`src/rtl/spi_slave_if_if.sv`:
```
// Bus bundle between the SPI serial front end and its neighbours:
// the SPI pins on one side, the RAM word/byte handshake on the other.
interface spi_slave_if_if #(
    parameter int DATA_W = 8
);
    logic              SS_n;
    logic              MOSI;
    logic              MISO;
    logic [DATA_W+1:0] rx_data;
    logic              rx_valid;
    logic [DATA_W-1:0] tx_data;
    logic              tx_valid;

    modport slave (
        input  SS_n,
        input  MOSI,
        input  tx_data,
        input  tx_valid,
        output MISO,
        output rx_data,
        output rx_valid
    );

    modport master (
        output SS_n,
        output MOSI,
        output tx_data,
        output tx_valid,
        input  MISO,
        input  rx_data,
        input  rx_valid
    );
endinterface

```
`src/rtl/spi_slave_if.sv`:
```
// SPI slave front end: deserialises {opcode, payload} frames from MOSI and
// serialises the RAM read byte back onto MISO during read-data frames.
module spi_slave_if #(
    parameter int DATA_W = 8
) (
    input logic          clk,
    input logic          rst_n,
    spi_slave_if_if.slave bus
);

    localparam int WORD_W = DATA_W + 2;
    localparam int CNT_W  = $clog2(WORD_W);
    localparam int TXC_W  = $clog2(DATA_W);

    typedef enum logic [2:0] {
        IDLE,
        CHK_CMD,
        WRITE,
        READ_ADD,
        READ_DATA
    } state_t;

    state_t              state, next_state;
    logic [CNT_W-1:0]    bit_cnt;
    logic [DATA_W:0]     rx_shift;
    logic [WORD_W-1:0]   rx_data_r;
    logic                rx_valid_r;
    logic                rx_done;
    logic                rd_addr_seen;
    logic [DATA_W-1:0]   tx_shift;
    logic [TXC_W-1:0]    tx_cnt;
    logic                tx_busy;
    logic                tx_done;
    logic                miso_r;

    logic                abort;
    logic                shift_in;
    logic                frame_done;
    logic                tx_load;
    logic                tx_step;

    always_comb begin
        next_state = state;
        abort      = 1'b0;
        shift_in   = 1'b0;
        frame_done = 1'b0;
        tx_load    = 1'b0;
        tx_step    = 1'b0;
        case (state)
            IDLE: begin
                if (!bus.SS_n) next_state = CHK_CMD;
            end
            CHK_CMD: begin
                if (bus.SS_n) begin
                    next_state = IDLE;
                    abort      = 1'b1;
                end else begin
                    shift_in = 1'b1;
                    if (!bus.MOSI)        next_state = WRITE;
                    else if (rd_addr_seen) next_state = READ_DATA;
                    else                   next_state = READ_ADD;
                end
            end
            WRITE, READ_ADD, READ_DATA: begin
                if (bus.SS_n) begin
                    next_state = IDLE;
                    abort      = 1'b1;
                end else if (!rx_done) begin
                    shift_in = 1'b1;
                    if (bit_cnt == CNT_W'(DATA_W)) frame_done = 1'b1;
                end else if (state == READ_DATA) begin
                    // One byte per read-data frame; tx_valid is only honoured while waiting for it
                    if (tx_busy)                      tx_step = 1'b1;
                    else if (!tx_done && bus.tx_valid) tx_load = 1'b1;
                end
            end
            default: begin
                next_state = IDLE;
                abort      = 1'b1;
            end
        endcase
    end

    always_ff @(posedge clk) begin
        if (!rst_n) begin
            state        <= IDLE;
            bit_cnt      <= '0;
            rx_shift     <= '0;
            rx_data_r    <= '0;
            rx_valid_r   <= 1'b0;
            rx_done      <= 1'b0;
            rd_addr_seen <= 1'b0;
            tx_shift     <= '0;
            tx_cnt       <= '0;
            tx_busy      <= 1'b0;
            tx_done      <= 1'b0;
            miso_r       <= 1'b0;
        end else begin
            state      <= next_state;
            rx_valid_r <= frame_done;

            if (abort || state == IDLE) begin
                bit_cnt <= '0;
                rx_done <= 1'b0;
                tx_busy <= 1'b0;
                tx_done <= 1'b0;
                tx_cnt  <= '0;
                miso_r  <= 1'b0;
            end

            if (shift_in) begin
                rx_shift <= {rx_shift[DATA_W-1:0], bus.MOSI};
                if (state != CHK_CMD) bit_cnt <= bit_cnt + 1'b1;
            end

            if (frame_done) begin
                rx_data_r <= {rx_shift, bus.MOSI};
                rx_done   <= 1'b1;
                if (state == READ_ADD)  rd_addr_seen <= 1'b1;
                if (state == READ_DATA) rd_addr_seen <= 1'b0;
            end

            if (tx_load) begin
                miso_r   <= bus.tx_data[DATA_W-1];
                tx_shift <= {bus.tx_data[DATA_W-2:0], 1'b0};
                tx_cnt   <= TXC_W'(DATA_W - 1);
                tx_busy  <= 1'b1;
            end

            if (tx_step) begin
                if (tx_cnt != '0) begin
                    miso_r   <= tx_shift[DATA_W-1];
                    tx_shift <= {tx_shift[DATA_W-2:0], 1'b0};
                    tx_cnt   <= tx_cnt - 1'b1;
                end else begin
                    miso_r  <= 1'b0;
                    tx_busy <= 1'b0;
                    tx_done <= 1'b1;
                end
            end
        end
    end

    assign bus.MISO     = miso_r;
    assign bus.rx_data  = rx_data_r;
    assign bus.rx_valid = rx_valid_r;

endmodule

```
`src/flat_wrapper.sv`:
```
// flat-port wrapper written by rule: the top's interface ports become plain ports
module spi_slave_if_flat 
#(
    parameter int DATA_W = 8
)
  (clk, rst_n, bus_SS_n, bus_MOSI, bus_tx_data, bus_tx_valid, bus_MISO, bus_rx_data, bus_rx_valid);
  spi_slave_if_if #(.DATA_W(DATA_W)) bus_i ();
  input logic clk;
  input logic rst_n;
  input wire logic [$bits(bus_i.SS_n)-1:0] bus_SS_n;
  input wire logic [$bits(bus_i.MOSI)-1:0] bus_MOSI;
  input wire logic [$bits(bus_i.tx_data)-1:0] bus_tx_data;
  input wire logic [$bits(bus_i.tx_valid)-1:0] bus_tx_valid;
  output wire logic [$bits(bus_i.MISO)-1:0] bus_MISO;
  output wire logic [$bits(bus_i.rx_data)-1:0] bus_rx_data;
  output wire logic [$bits(bus_i.rx_valid)-1:0] bus_rx_valid;
  assign bus_i.SS_n = bus_SS_n;
  assign bus_i.MOSI = bus_MOSI;
  assign bus_i.tx_data = bus_tx_data;
  assign bus_i.tx_valid = bus_tx_valid;
  assign bus_MISO = bus_i.MISO;
  assign bus_rx_data = bus_i.rx_data;
  assign bus_rx_valid = bus_i.rx_valid;
  spi_slave_if #(.DATA_W(DATA_W)) u_core (.clk(clk), .rst_n(rst_n), .bus(bus_i));
endmodule
```
`config.mk`:
```
export PLATFORM = asap7
export DESIGN_NAME = spi_slave_if_flat
export DESIGN_NICKNAME = d
export VERILOG_FILES = /design/src/rtl/spi_slave_if_if.sv /design/src/rtl/spi_slave_if.sv /design/src/flat_wrapper.sv
export SDC_FILE = /design/constraint.sdc
export NUM_CORES = 1
export LEC_CHECK = 0
export ABC_CLOCK_PERIOD_IN_PS = 500
export BUFFER_PORTS_ARGS = -buffer_cell BUFx3_ASAP7_75t_R
export CAP_MARGIN = 10
export CORE_UTILIZATION = 40
export CORNER = TC
export DETAILED_ROUTE_END_ITERATION = 8
export MAX_ROUTING_LAYER = M5
export PLACE_DENSITY = 0.57
export SKIP_CTS_REPAIR_TIMING = 1
export SYNTH_ARGS = -nofsm -noshare
export SYNTH_HDL_FRONTEND = slang
export SYNTH_SLANG_ARGS = --single-unit
export TNS_END_PERCENT = 5
```
`constraint.sdc`:
```
# times in ps, capacitances in fF
create_clock -name clk -period 500 [get_ports clk]
set_clock_uncertainty 15 [all_clocks]
set_input_delay 75 -clock clk [delete_from_list [all_inputs] [get_ports clk]]
set_output_delay 75 -clock clk [all_outputs]
set_load 0.5 [all_outputs]
```
`asap7_excerpts/config.mk`:
```
# From asap7/config.mk (excerpt)
# The design's config.mk overrides what is set with ?=.
export DONT_USE_CELLS          = *x1p*_ASAP7* *xp*_ASAP7*
export DONT_USE_CELLS          += SDF* ICG*
export PLACE_DENSITY ?= 0.60
export MIN_ROUTING_LAYER       ?= M2
export MIN_CLK_ROUTING_LAYER   ?= M4
export MAX_ROUTING_LAYER       ?= M7
```
`asap7_excerpts/tech.lef`:
```
# From asap7/lef/asap7_tech_1x_201209.lef (excerpt)
LAYER M1
  TYPE ROUTING ;
  DIRECTION VERTICAL ;
  PITCH 0.036 ;
  WIDTH 0.018 ;
END M1
LAYER M2
  TYPE ROUTING ;
  DIRECTION HORIZONTAL ;
  WIDTH 0.018 ;
  PITCH 0.045 0.036 ;
END M2
LAYER M3
  TYPE ROUTING ;
  DIRECTION VERTICAL ;
  PITCH 0.036 ;
  WIDTH 0.018 ;
END M3
LAYER M4
  TYPE ROUTING ;
  DIRECTION HORIZONTAL ;
  PITCH 0.048 ;
  WIDTH 0.024 ;
END M4
LAYER M5
  TYPE ROUTING ;
  DIRECTION VERTICAL ;
  PITCH 0.048 ;
  WIDTH 0.024 ;
END M5
LAYER M6
  TYPE ROUTING ;
  DIRECTION HORIZONTAL ;
  PITCH 0.064 ;
  WIDTH 0.032 ;
END M6
LAYER M7
  TYPE ROUTING ;
  DIRECTION VERTICAL ;
  PITCH 0.064 ;
  WIDTH 0.032 ;
  TYPE ROUTING ;
  DIRECTION VERTICAL ;
END M7
# From asap7/lef/asap7sc7p5t_28_R_1x_220121a.lef (excerpt)
SITE asap7sc7p5t
  CLASS CORE ;
  SIZE 0.054 BY 0.270 ;
END asap7sc7p5t
```
`asap7_excerpts/setRC.tcl`:
```
# From asap7/setRC.tcl (excerpt)
# Resistance in kohm and capacitance in fF, per um of wire. Final timing uses extracted values instead.
set_layer_rc -layer M2 -resistance 4.62311E-02 -capacitance 1.84542E-01
set_layer_rc -layer M3 -resistance 3.63251E-02 -capacitance 1.53955E-01
set_layer_rc -layer M4 -resistance 2.03083E-02 -capacitance 1.89434E-01
set_layer_rc -layer M5 -resistance 1.93005E-02 -capacitance 1.71593E-01
set_layer_rc -layer M6 -resistance 1.18619E-02 -capacitance 1.76146E-01
set_layer_rc -layer M7 -resistance 1.25311E-02 -capacitance 1.47030E-01
set_wire_rc -signal -resistance 3.23151E-02 -capacitance 1.73323E-01
set_wire_rc -clock -resistance 5.13971E-02 -capacitance 1.44549E-01
```
`asap7_excerpts/cells.lib`:
```
/* An excerpt, not the whole library; the values are those that the flow read. Cells: for some kinds
   of gate, the type with the most instances after synthesis. It also covers part of the worst setup
   path after layout. Delay tables are given for some arcs of that path, cut to the rows and columns
   near its slews and loads. Of an arc's conditions, only those that set its delay on the path are
   kept. Further tables are examples, with their first few index points only. Units and nominal
   conditions, the same in each file, are given once. Other cells, attributes and tables are
   omitted. */
/* asap7/lib/NLDM/asap7sc7p5t_AO_RVT_TT_nldm_211120.lib.gz */
library (asap7sc7p5t_AO_RVT_TT_nldm_211120) {
  delay_model : table_lookup;
  capacitive_load_unit (1,ff);
  leakage_power_unit : "1pW";
  time_unit : "1ps";
  voltage_unit : "1V";
  nom_temperature : 25;
  nom_voltage : 0.7;
  operating_conditions (PVT_0P7V_25C) {
    process : 1;
    temperature : 25;
    voltage : 0.7;
  }
  lu_table_template (delay_template_7x7_x1) {
    variable_1 : input_net_transition;
    variable_2 : total_output_net_capacitance;
  }
  cell (AO221x2_ASAP7_75t_R) {
    area : 0.16038;
    pin (Y) {
      direction : output;
      function : "(A1 * A2) + (B1 * B2) + (C)";
      max_capacitance : 92.16;
      timing () {
        related_pin : "C";
        timing_sense : positive_unate;
        timing_type : combinational;
        when : "(A1 * !A2 * !B1 * !B2)";
        cell_rise (delay_template_7x7_x1) {
          index_1 ("40, 80, 160");
          index_2 ("1.44, 2.88, 5.76");
          values ( \
            "32.2918, 35.8479, 42.0706", \
            "41.3558, 45.1017, 51.4284", \
            "53.7082, 57.7421, 64.3464" \
          );
        }
      }
    }
    pin (A1) {
      direction : input;
      capacitance : 0.47135;
    }
    pin (A2) {
      direction : input;
      capacitance : 0.437134;
    }
    pin (B1) {
      direction : input;
      capacitance : 0.517559;
    }
    pin (B2) {
      direction : input;
      capacitance : 0.484716;
    }
    pin (C) {
      direction : input;
      capacitance : 0.481283;
    }
  }
}
/* asap7/lib/NLDM/asap7sc7p5t_INVBUF_RVT_TT_nldm_220122.lib.gz */
library (asap7sc7p5t_INVBUF_RVT_TT_nldm_211120) {
  lu_table_template (delay_template_7x7_x1) {
    variable_1 : input_net_transition;
    variable_2 : total_output_net_capacitance;
  }
  cell (INVx1_ASAP7_75t_R) {
    area : 0.04374;
    leakage_power () {
      value : 51.1588;
    }
    pin (Y) {
      direction : output;
      function : "!A";
      max_capacitance : 46.08;
    }
    pin (A) {
      direction : input;
      capacitance : 0.619928;
    }
  }
  cell (INVx5_ASAP7_75t_R) {
    area : 0.10206;
    pin (Y) {
      direction : output;
      function : "!A";
      max_capacitance : 184.32;
      timing () {
        related_pin : "A";
        timing_sense : negative_unate;
        timing_type : combinational;
        cell_rise (delay_template_7x7_x1) {
          index_1 ("20, 40, 80");
          index_2 ("2.88, 5.76");
          values ( \
            "10.396, 13.6322", \
            "13.8627, 18.4145", \
            "18.6264, 24.9926" \
          );
        }
      }
    }
    pin (A) {
      direction : input;
      capacitance : 2.90749;
    }
  }
}
/* asap7/lib/NLDM/asap7sc7p5t_OA_RVT_TT_nldm_211120.lib.gz */
library (asap7sc7p5t_OA_RVT_TT_nldm_211120) {
  lu_table_template (delay_template_7x7_x1) {
    variable_1 : input_net_transition;
    variable_2 : total_output_net_capacitance;
  }
  power_lut_template (power_template_7x7_x1) {
    variable_1 : input_transition_time;
    variable_2 : total_output_net_capacitance;
  }
  cell (OA211x2_ASAP7_75t_R) {
    area : 0.11664;
    leakage_power () {
      value : 158.446;
    }
    pin (Y) {
      direction : output;
      function : "(A1 * B * C) + (A2 * B * C)";
      max_capacitance : 92.16;
      timing () {
        related_pin : "B";
        timing_sense : positive_unate;
        timing_type : combinational;
        when : "(A1 * !A2 * C)";
        cell_rise (delay_template_7x7_x1) {
          index_1 ("5, 10, 20, 40");
          index_2 ("1.44, 2.88");
          values ( \
            "26.8818, 31.0281", \
            "28.1596, 32.3016", \
            "30.5514, 34.6914", \
            "35.2752, 39.3389" \
          );
        }
      }
      internal_power () {
        related_pin : "C";
        when : "(!A1 * A2 * B)";
        rise_power (power_template_7x7_x1) {
          index_1 ("5, 10");
          index_2 ("1.44, 2.88, 5.76");
          values ( \
            "0.182451, 0.188444, 0.196101", \
            "0.18054, 0.186668, 0.194851" \
          );
        }
      }
    }
    pin (A1) {
      direction : input;
      capacitance : 0.488092;
    }
    pin (A2) {
      direction : input;
      capacitance : 0.516908;
    }
    pin (B) {
      direction : input;
      capacitance : 0.393812;
    }
    pin (C) {
      direction : input;
      capacitance : 0.404454;
    }
  }
}
/* asap7/lib/NLDM/asap7sc7p5t_SEQ_RVT_TT_nldm_220123.lib */
library (asap7sc7p5t_SEQ_RVT_TT_nldm_220123) {
  power_lut_template (passive_power_template_7x1) {
    variable_1 : input_transition_time;
  }
  cell (DFFHQNx1_ASAP7_75t_R) {
    area : 0.2916;
    leakage_power () {
      value : 229.737;
    }
    pin (QN) {
      direction : output;
      function : "IQN";
      max_capacitance : 46.08;
    }
    pin (CLK) {
      direction : input;
      capacitance : 0.474736;
      internal_power () {
        when : "(!D * !QN)";
        fall_power (passive_power_template_7x1) {
          index_1 ("5, 10");
          values ( \
            "0.573837, 0.570405" \
          );
        }
      }
    }
    pin (D) {
      direction : input;
      capacitance : 0.558822;
    }
    ff (IQN,IQNN) {
      clocked_on : "CLK";
      next_state : "!D";
    }
  }
}
/* asap7/lib/NLDM/asap7sc7p5t_SIMPLE_RVT_TT_nldm_211120.lib.gz */
library (asap7sc7p5t_SIMPLE_RVT_TT_nldm_211120) {
  lu_table_template (delay_template_7x7_x1) {
    variable_1 : input_net_transition;
    variable_2 : total_output_net_capacitance;
  }
  cell (AND4x1_ASAP7_75t_R) {
    area : 0.10206;
    pin (Y) {
      direction : output;
      function : "(A * B * C * D)";
      max_capacitance : 46.08;
      timing () {
        related_pin : "C";
        timing_sense : positive_unate;
        timing_type : combinational;
        cell_rise (delay_template_7x7_x1) {
          index_1 ("10, 20");
          index_2 ("11.52, 23.04, 46.08");
          values ( \
            "76.6978, 122.235, 213.059", \
            "78.5189, 124.06, 214.892" \
          );
        }
      }
    }
    pin (A) {
      direction : input;
      capacitance : 0.59462;
    }
    pin (B) {
      direction : input;
      capacitance : 0.552521;
    }
    pin (C) {
      direction : input;
      capacitance : 0.549304;
    }
    pin (D) {
      direction : input;
      capacitance : 0.567779;
    }
  }
  cell (NAND2x1_ASAP7_75t_R) {
    area : 0.08748;
    leakage_power () {
      value : 91.2355;
    }
    pin (Y) {
      direction : output;
      function : "(!A) + (!B)";
      max_capacitance : 46.08;
    }
    pin (A) {
      direction : input;
      capacitance : 0.990183;
    }
    pin (B) {
      direction : input;
      capacitance : 0.990331;
    }
  }
}
```
The excerpt's cells in the synthesized netlist
{"cell_type": "DFFHQNx1", "count": 43, "area_um2": 12.539}
{"cell_type": "INVx1", "count": 41, "area_um2": 1.793}
{"cell_type": "NAND2x1", "count": 36, "area_um2": 3.149}
{"cell_type": "OA211x2", "count": 31, "area_um2": 3.616}
{"cell_type": "AND4x1", "count": 5, "area_um2": 0.510}
{"cell_type": "AO221x2", "count": 3, "area_um2": 0.481}
{"cell_type": "INVx5", "count": 1, "area_um2": 0.102}
{"cell_type": "types not in the excerpt (24)", "count": 89, "area_um2": 8.996}
{"cell_type": "all cells", "count": 249, "area_um2": 31.187}

Worst setup path after layout, arc by arc
With extracted wires. A load is pins plus wire; the timer also models wire resistance, so a delay can differ from the table's value at that load.
{"block": "layout_path_start", "path_kind": "flip-flop to flip-flop", "launch_clock_arrival_ps": 54.9}
{"cell_type": "DFFHQNx1", "pins": "CLK->QN", "edges": "rise->fall", "wire_delay_in_ps": 0.0, "input_slew_ps": 40.5, "fanout": 8, "load_cap_fF": 8.49, "cell_delay_ps": 91.7}
{"cell_type": "INVx5", "pins": "A->Y", "edges": "fall->rise", "wire_delay_in_ps": 0.5, "input_slew_ps": 73.7, "fanout": 6, "load_cap_fF": 4.29, "cell_delay_ps": 20.7}
{"cell_type": "AND3x1", "pins": "C->Y", "edges": "rise->rise", "wire_delay_in_ps": 0.3, "input_slew_ps": 24.8, "fanout": 1, "load_cap_fF": 0.66, "cell_delay_ps": 26.4}
{"cell_type": "AND4x1", "pins": "C->Y", "edges": "rise->rise", "wire_delay_in_ps": 0.0, "input_slew_ps": 13.6, "fanout": 16, "load_cap_fF": 12.79, "cell_delay_ps": 80.5}
{"cell_type": "AO221x2", "pins": "C->Y", "edges": "rise->rise", "wire_delay_in_ps": 0.8, "input_slew_ps": 125.0, "fanout": 1, "load_cap_fF": 0.47, "cell_delay_ps": 45.7}
{"cell_type": "OA211x2", "pins": "B->Y", "edges": "rise->rise", "wire_delay_in_ps": 0.0, "input_slew_ps": 12.1, "fanout": 1, "load_cap_fF": 0.65, "cell_delay_ps": 26.4}
{"block": "layout_path_end", "arrival_time_ps": 348.0, "required_ps": 528.7, "setup_slack_ps": 180.7}

==> flow_summary_export.csv <==
group,metric,value,unit
routing,drc_errors,0,
job,maxCapViolCount,0,
clock_tree,clkLatencyLatePin,56,ps
logic_synthesis,async_flop_share,0,%
place,hpwlAfterDp,326,um
floorplan,io_pins,25,
sta,period_share,63.9,%
worst_setup_path,start_kind,"flop",
floorplan,die_area,117,um^2
routing,routed_wl,482,um
logic_synthesis,synthCells,249,
clock_tree,clockRootBuffer,"BUFx2",
routing,initialDrtViolationCount,101,
floorplan,core_area,76.0,um^2
sta,report.final.slew_viol_count,0,
floorplan,die_y,10.8,um
grt,grt_pass1_vias,1889,
sta,max_freq,3130,MHz
logic_synthesis,synth_warnings,1,
floorplan,die-width,10.8,um
grt,grt_usage,6.80,%
clock_tree,cts.clk_slew.worst_paths,44,ps
run_status,outcome,"finished clean",
routing,antenna_left,0,
worst_hold_path,hold_path_startpoint,"bus_MOSI",
sta,post-route-min-period,319,ps
logic_synthesis,synth_nets,262,
logic_synthesis,yosysSeqAreaShare,40.2,%
final_layout,areaGrowthSynthToFinish,9.02,%
clock_tree,h-tree-depth,2,
final_layout,nets,277,
worst_setup_path,cp.arrival,348,ps
sta,tns,0,ps
sta,rsz0062_at_grt,"no",
grt,grt_overflow,0,
worst_setup_path,cp-end-kind,"flop",
sta,relSlewSlack,52.1,%
worst_setup_path,r2r_start,"u_core.state[2]",
clock_tree,tritoncts,"done",
grt,grt_max_degree,48,
sta,hold_viol,0,
final_layout,most-common-layout-cells,"DFFHQNx1 (43), INVx1 (41), NAND2x1 (36)",
final_layout,multi_input_area,14.7,um^2
routing,via_count,2022,
final_layout,seq_area,12.5,um^2
pwr,peakVddDrop,1180,uV
pwr,power.density,5120,nW/um^2
worst_setup_path,crit_path_start,"u_core.state[2]",
clock_tree,cts_buffers,5,
logic_synthesis,synth-seq-cells,43,
final_layout,diodes,0,
clock_tree,clock-sinks,43,
worst_hold_path,hp-class,"in2reg",
place,port_buffers,24,
worst_setup_path,worstPathRequired,529,ps
final_layout,final_common_cell,"DFFHQNx1",
grt,grt_first_pass_wirelength,786,um
logic_synthesis,syn-cell-area,31.2,um^2
final_layout,drive_above_1_share,35.8,%
worst_setup_path,path_max_fanout,16,
routing,routedWlPerCell,1.47,um
sta,worst_pin_slew,153,ps
logic_synthesis,synth.avg_cell_area,0.125,um^2
sta,finalSetupViolations,0,
floorplan,initial_core_util,41.0,%
place,gp_congestion,0.538,
routing,first_pass_iters,3,
floorplan,num_rows,32,
final_layout,fillers,416,
routing,vias_per_cell,6.15,
logic_synthesis,synthFlopType,"DFFHQNx1",
worst_setup_path,crit_type,"reg2reg",
clock_tree,clockBufferDepth,2,
pwr,p_leak,33.3,nW
logic_synthesis,ys_types,31,
final_layout,finalCoreUtilization,44.7,%
-- registers in the layout (all words and copies together) (netlist names) --
name	count
u_core.bus.rx_data	10
u_core.rx_shift	9
u_core.tx_shift	8
u_core.bit_cnt	4
u_core.state	3
u_core.tx_cnt	3
u_core.bus.MISO	1
u_core.bus.rx_valid	1
u_core.rd_addr_seen	1
u_core.rx_done	1
u_core.tx_busy	1
u_core.tx_done	1
-- Yosys cell counts, drive strengths merged (2+ instances only) --
| cell | instances | area, um^2 |
|---|---|---|
| AND4 | 8 | 0.860 |
| AO221 | 5 | 0.773 |
| OA21 | 8 | 0.816 |
| OR4 | 2 | 0.204 |
| AND2 | 9 | 0.787 |
| AO21 | 17 | 1.50 |
| NAND2 | 37 | 3.30 |
| OR3 | 5 | 0.452 |
| AND3 | 15 | 1.31 |
| INV | 45 | 2.10 |
| AOI21 | 2 | 0.233 |
| DFFHQN | 43 | 12.5 |
| OA211 | 31 | 3.62 |
| BUF | 16 | 1.90 |
-- worst max-delay path, cell delays in order, from the launching register on --
cell and delay, ps:
DFFHQNx1 92, INVx5 21, AND3x1 26, AND4x1 81
AO221x2 46, OA211x2 26
-- kinds of logic after synthesis --
group,count (synthesis),synth area share (%)
and+or+nand+nor,78,22.8
AOI/OAI and AO/OA,66,23.7
buffers and inverters,61,12.8
DFF,43,40.2
xor gates and xnor gates,1,0.514
-- per-layer routing --
layer,routed length [um],part of all wire (%),GRT usage [%],up-vias
M7,0,0,-,-
M4,28,5.8,1.81,16
M6,0,0,-,0
M3,219,45,10.0,70
M1,-,-,-,869
M2,220,46,11.9,1067
M5,13,2.7,1.80,0
-- layout make-up --
class / count / share of cell area (%)
multi-input cells: 145 / 43.1
flip-flops and latches: 43 / 36.9
repair buffers: 24 / 6.17
inverters: 45 / 6.17
well taps: 64 / 5.49
clock buffers: 6 / 1.67
clock inverters: 2 / 0.515
-- where the power goes --
group	switching, W	total [W]	leakage (nW)	internal, W
combinational	0.00000690	0.0000134	23.0	0.00000648
sequential	0.00000170	0.000105	9.45	0.000103
clock	0.0000352	0.0000560	0.853	0.0000208
total	0.0000438	0.000174	33.3	0.000130
-- stage by stage --
stage	total power [W]	instances	cell area [um^2]	worst slack (ps)	hold WS (ps)
6_report	0.000174	329	34.0	181	32.7
4_1_cts	0.000176	329	34.0	182	31.2
2_1_floorplan	0.000121	249	31.2	240	43.3
3_5_place_dp	0.000123	321	33.3	184	45.2
3_3_place_gp	0.000123	321	33.3	186	45.0
5_1_grt	0.000179	329	34.0	174	28.8
-- final timing paths --
check | to | slack [ps] | depth (start not counted)
max reg2reg | u_core.tx_cnt[0] | 181 | 5
min | u_core.rx_shift[0] | 33 | 2
max | u_core.tx_cnt[0] | 181 | 5
min reg2reg | u_core.tx_shift[0] | 43 | 2
No activity file was read; power rests on OpenSTA's default activity.
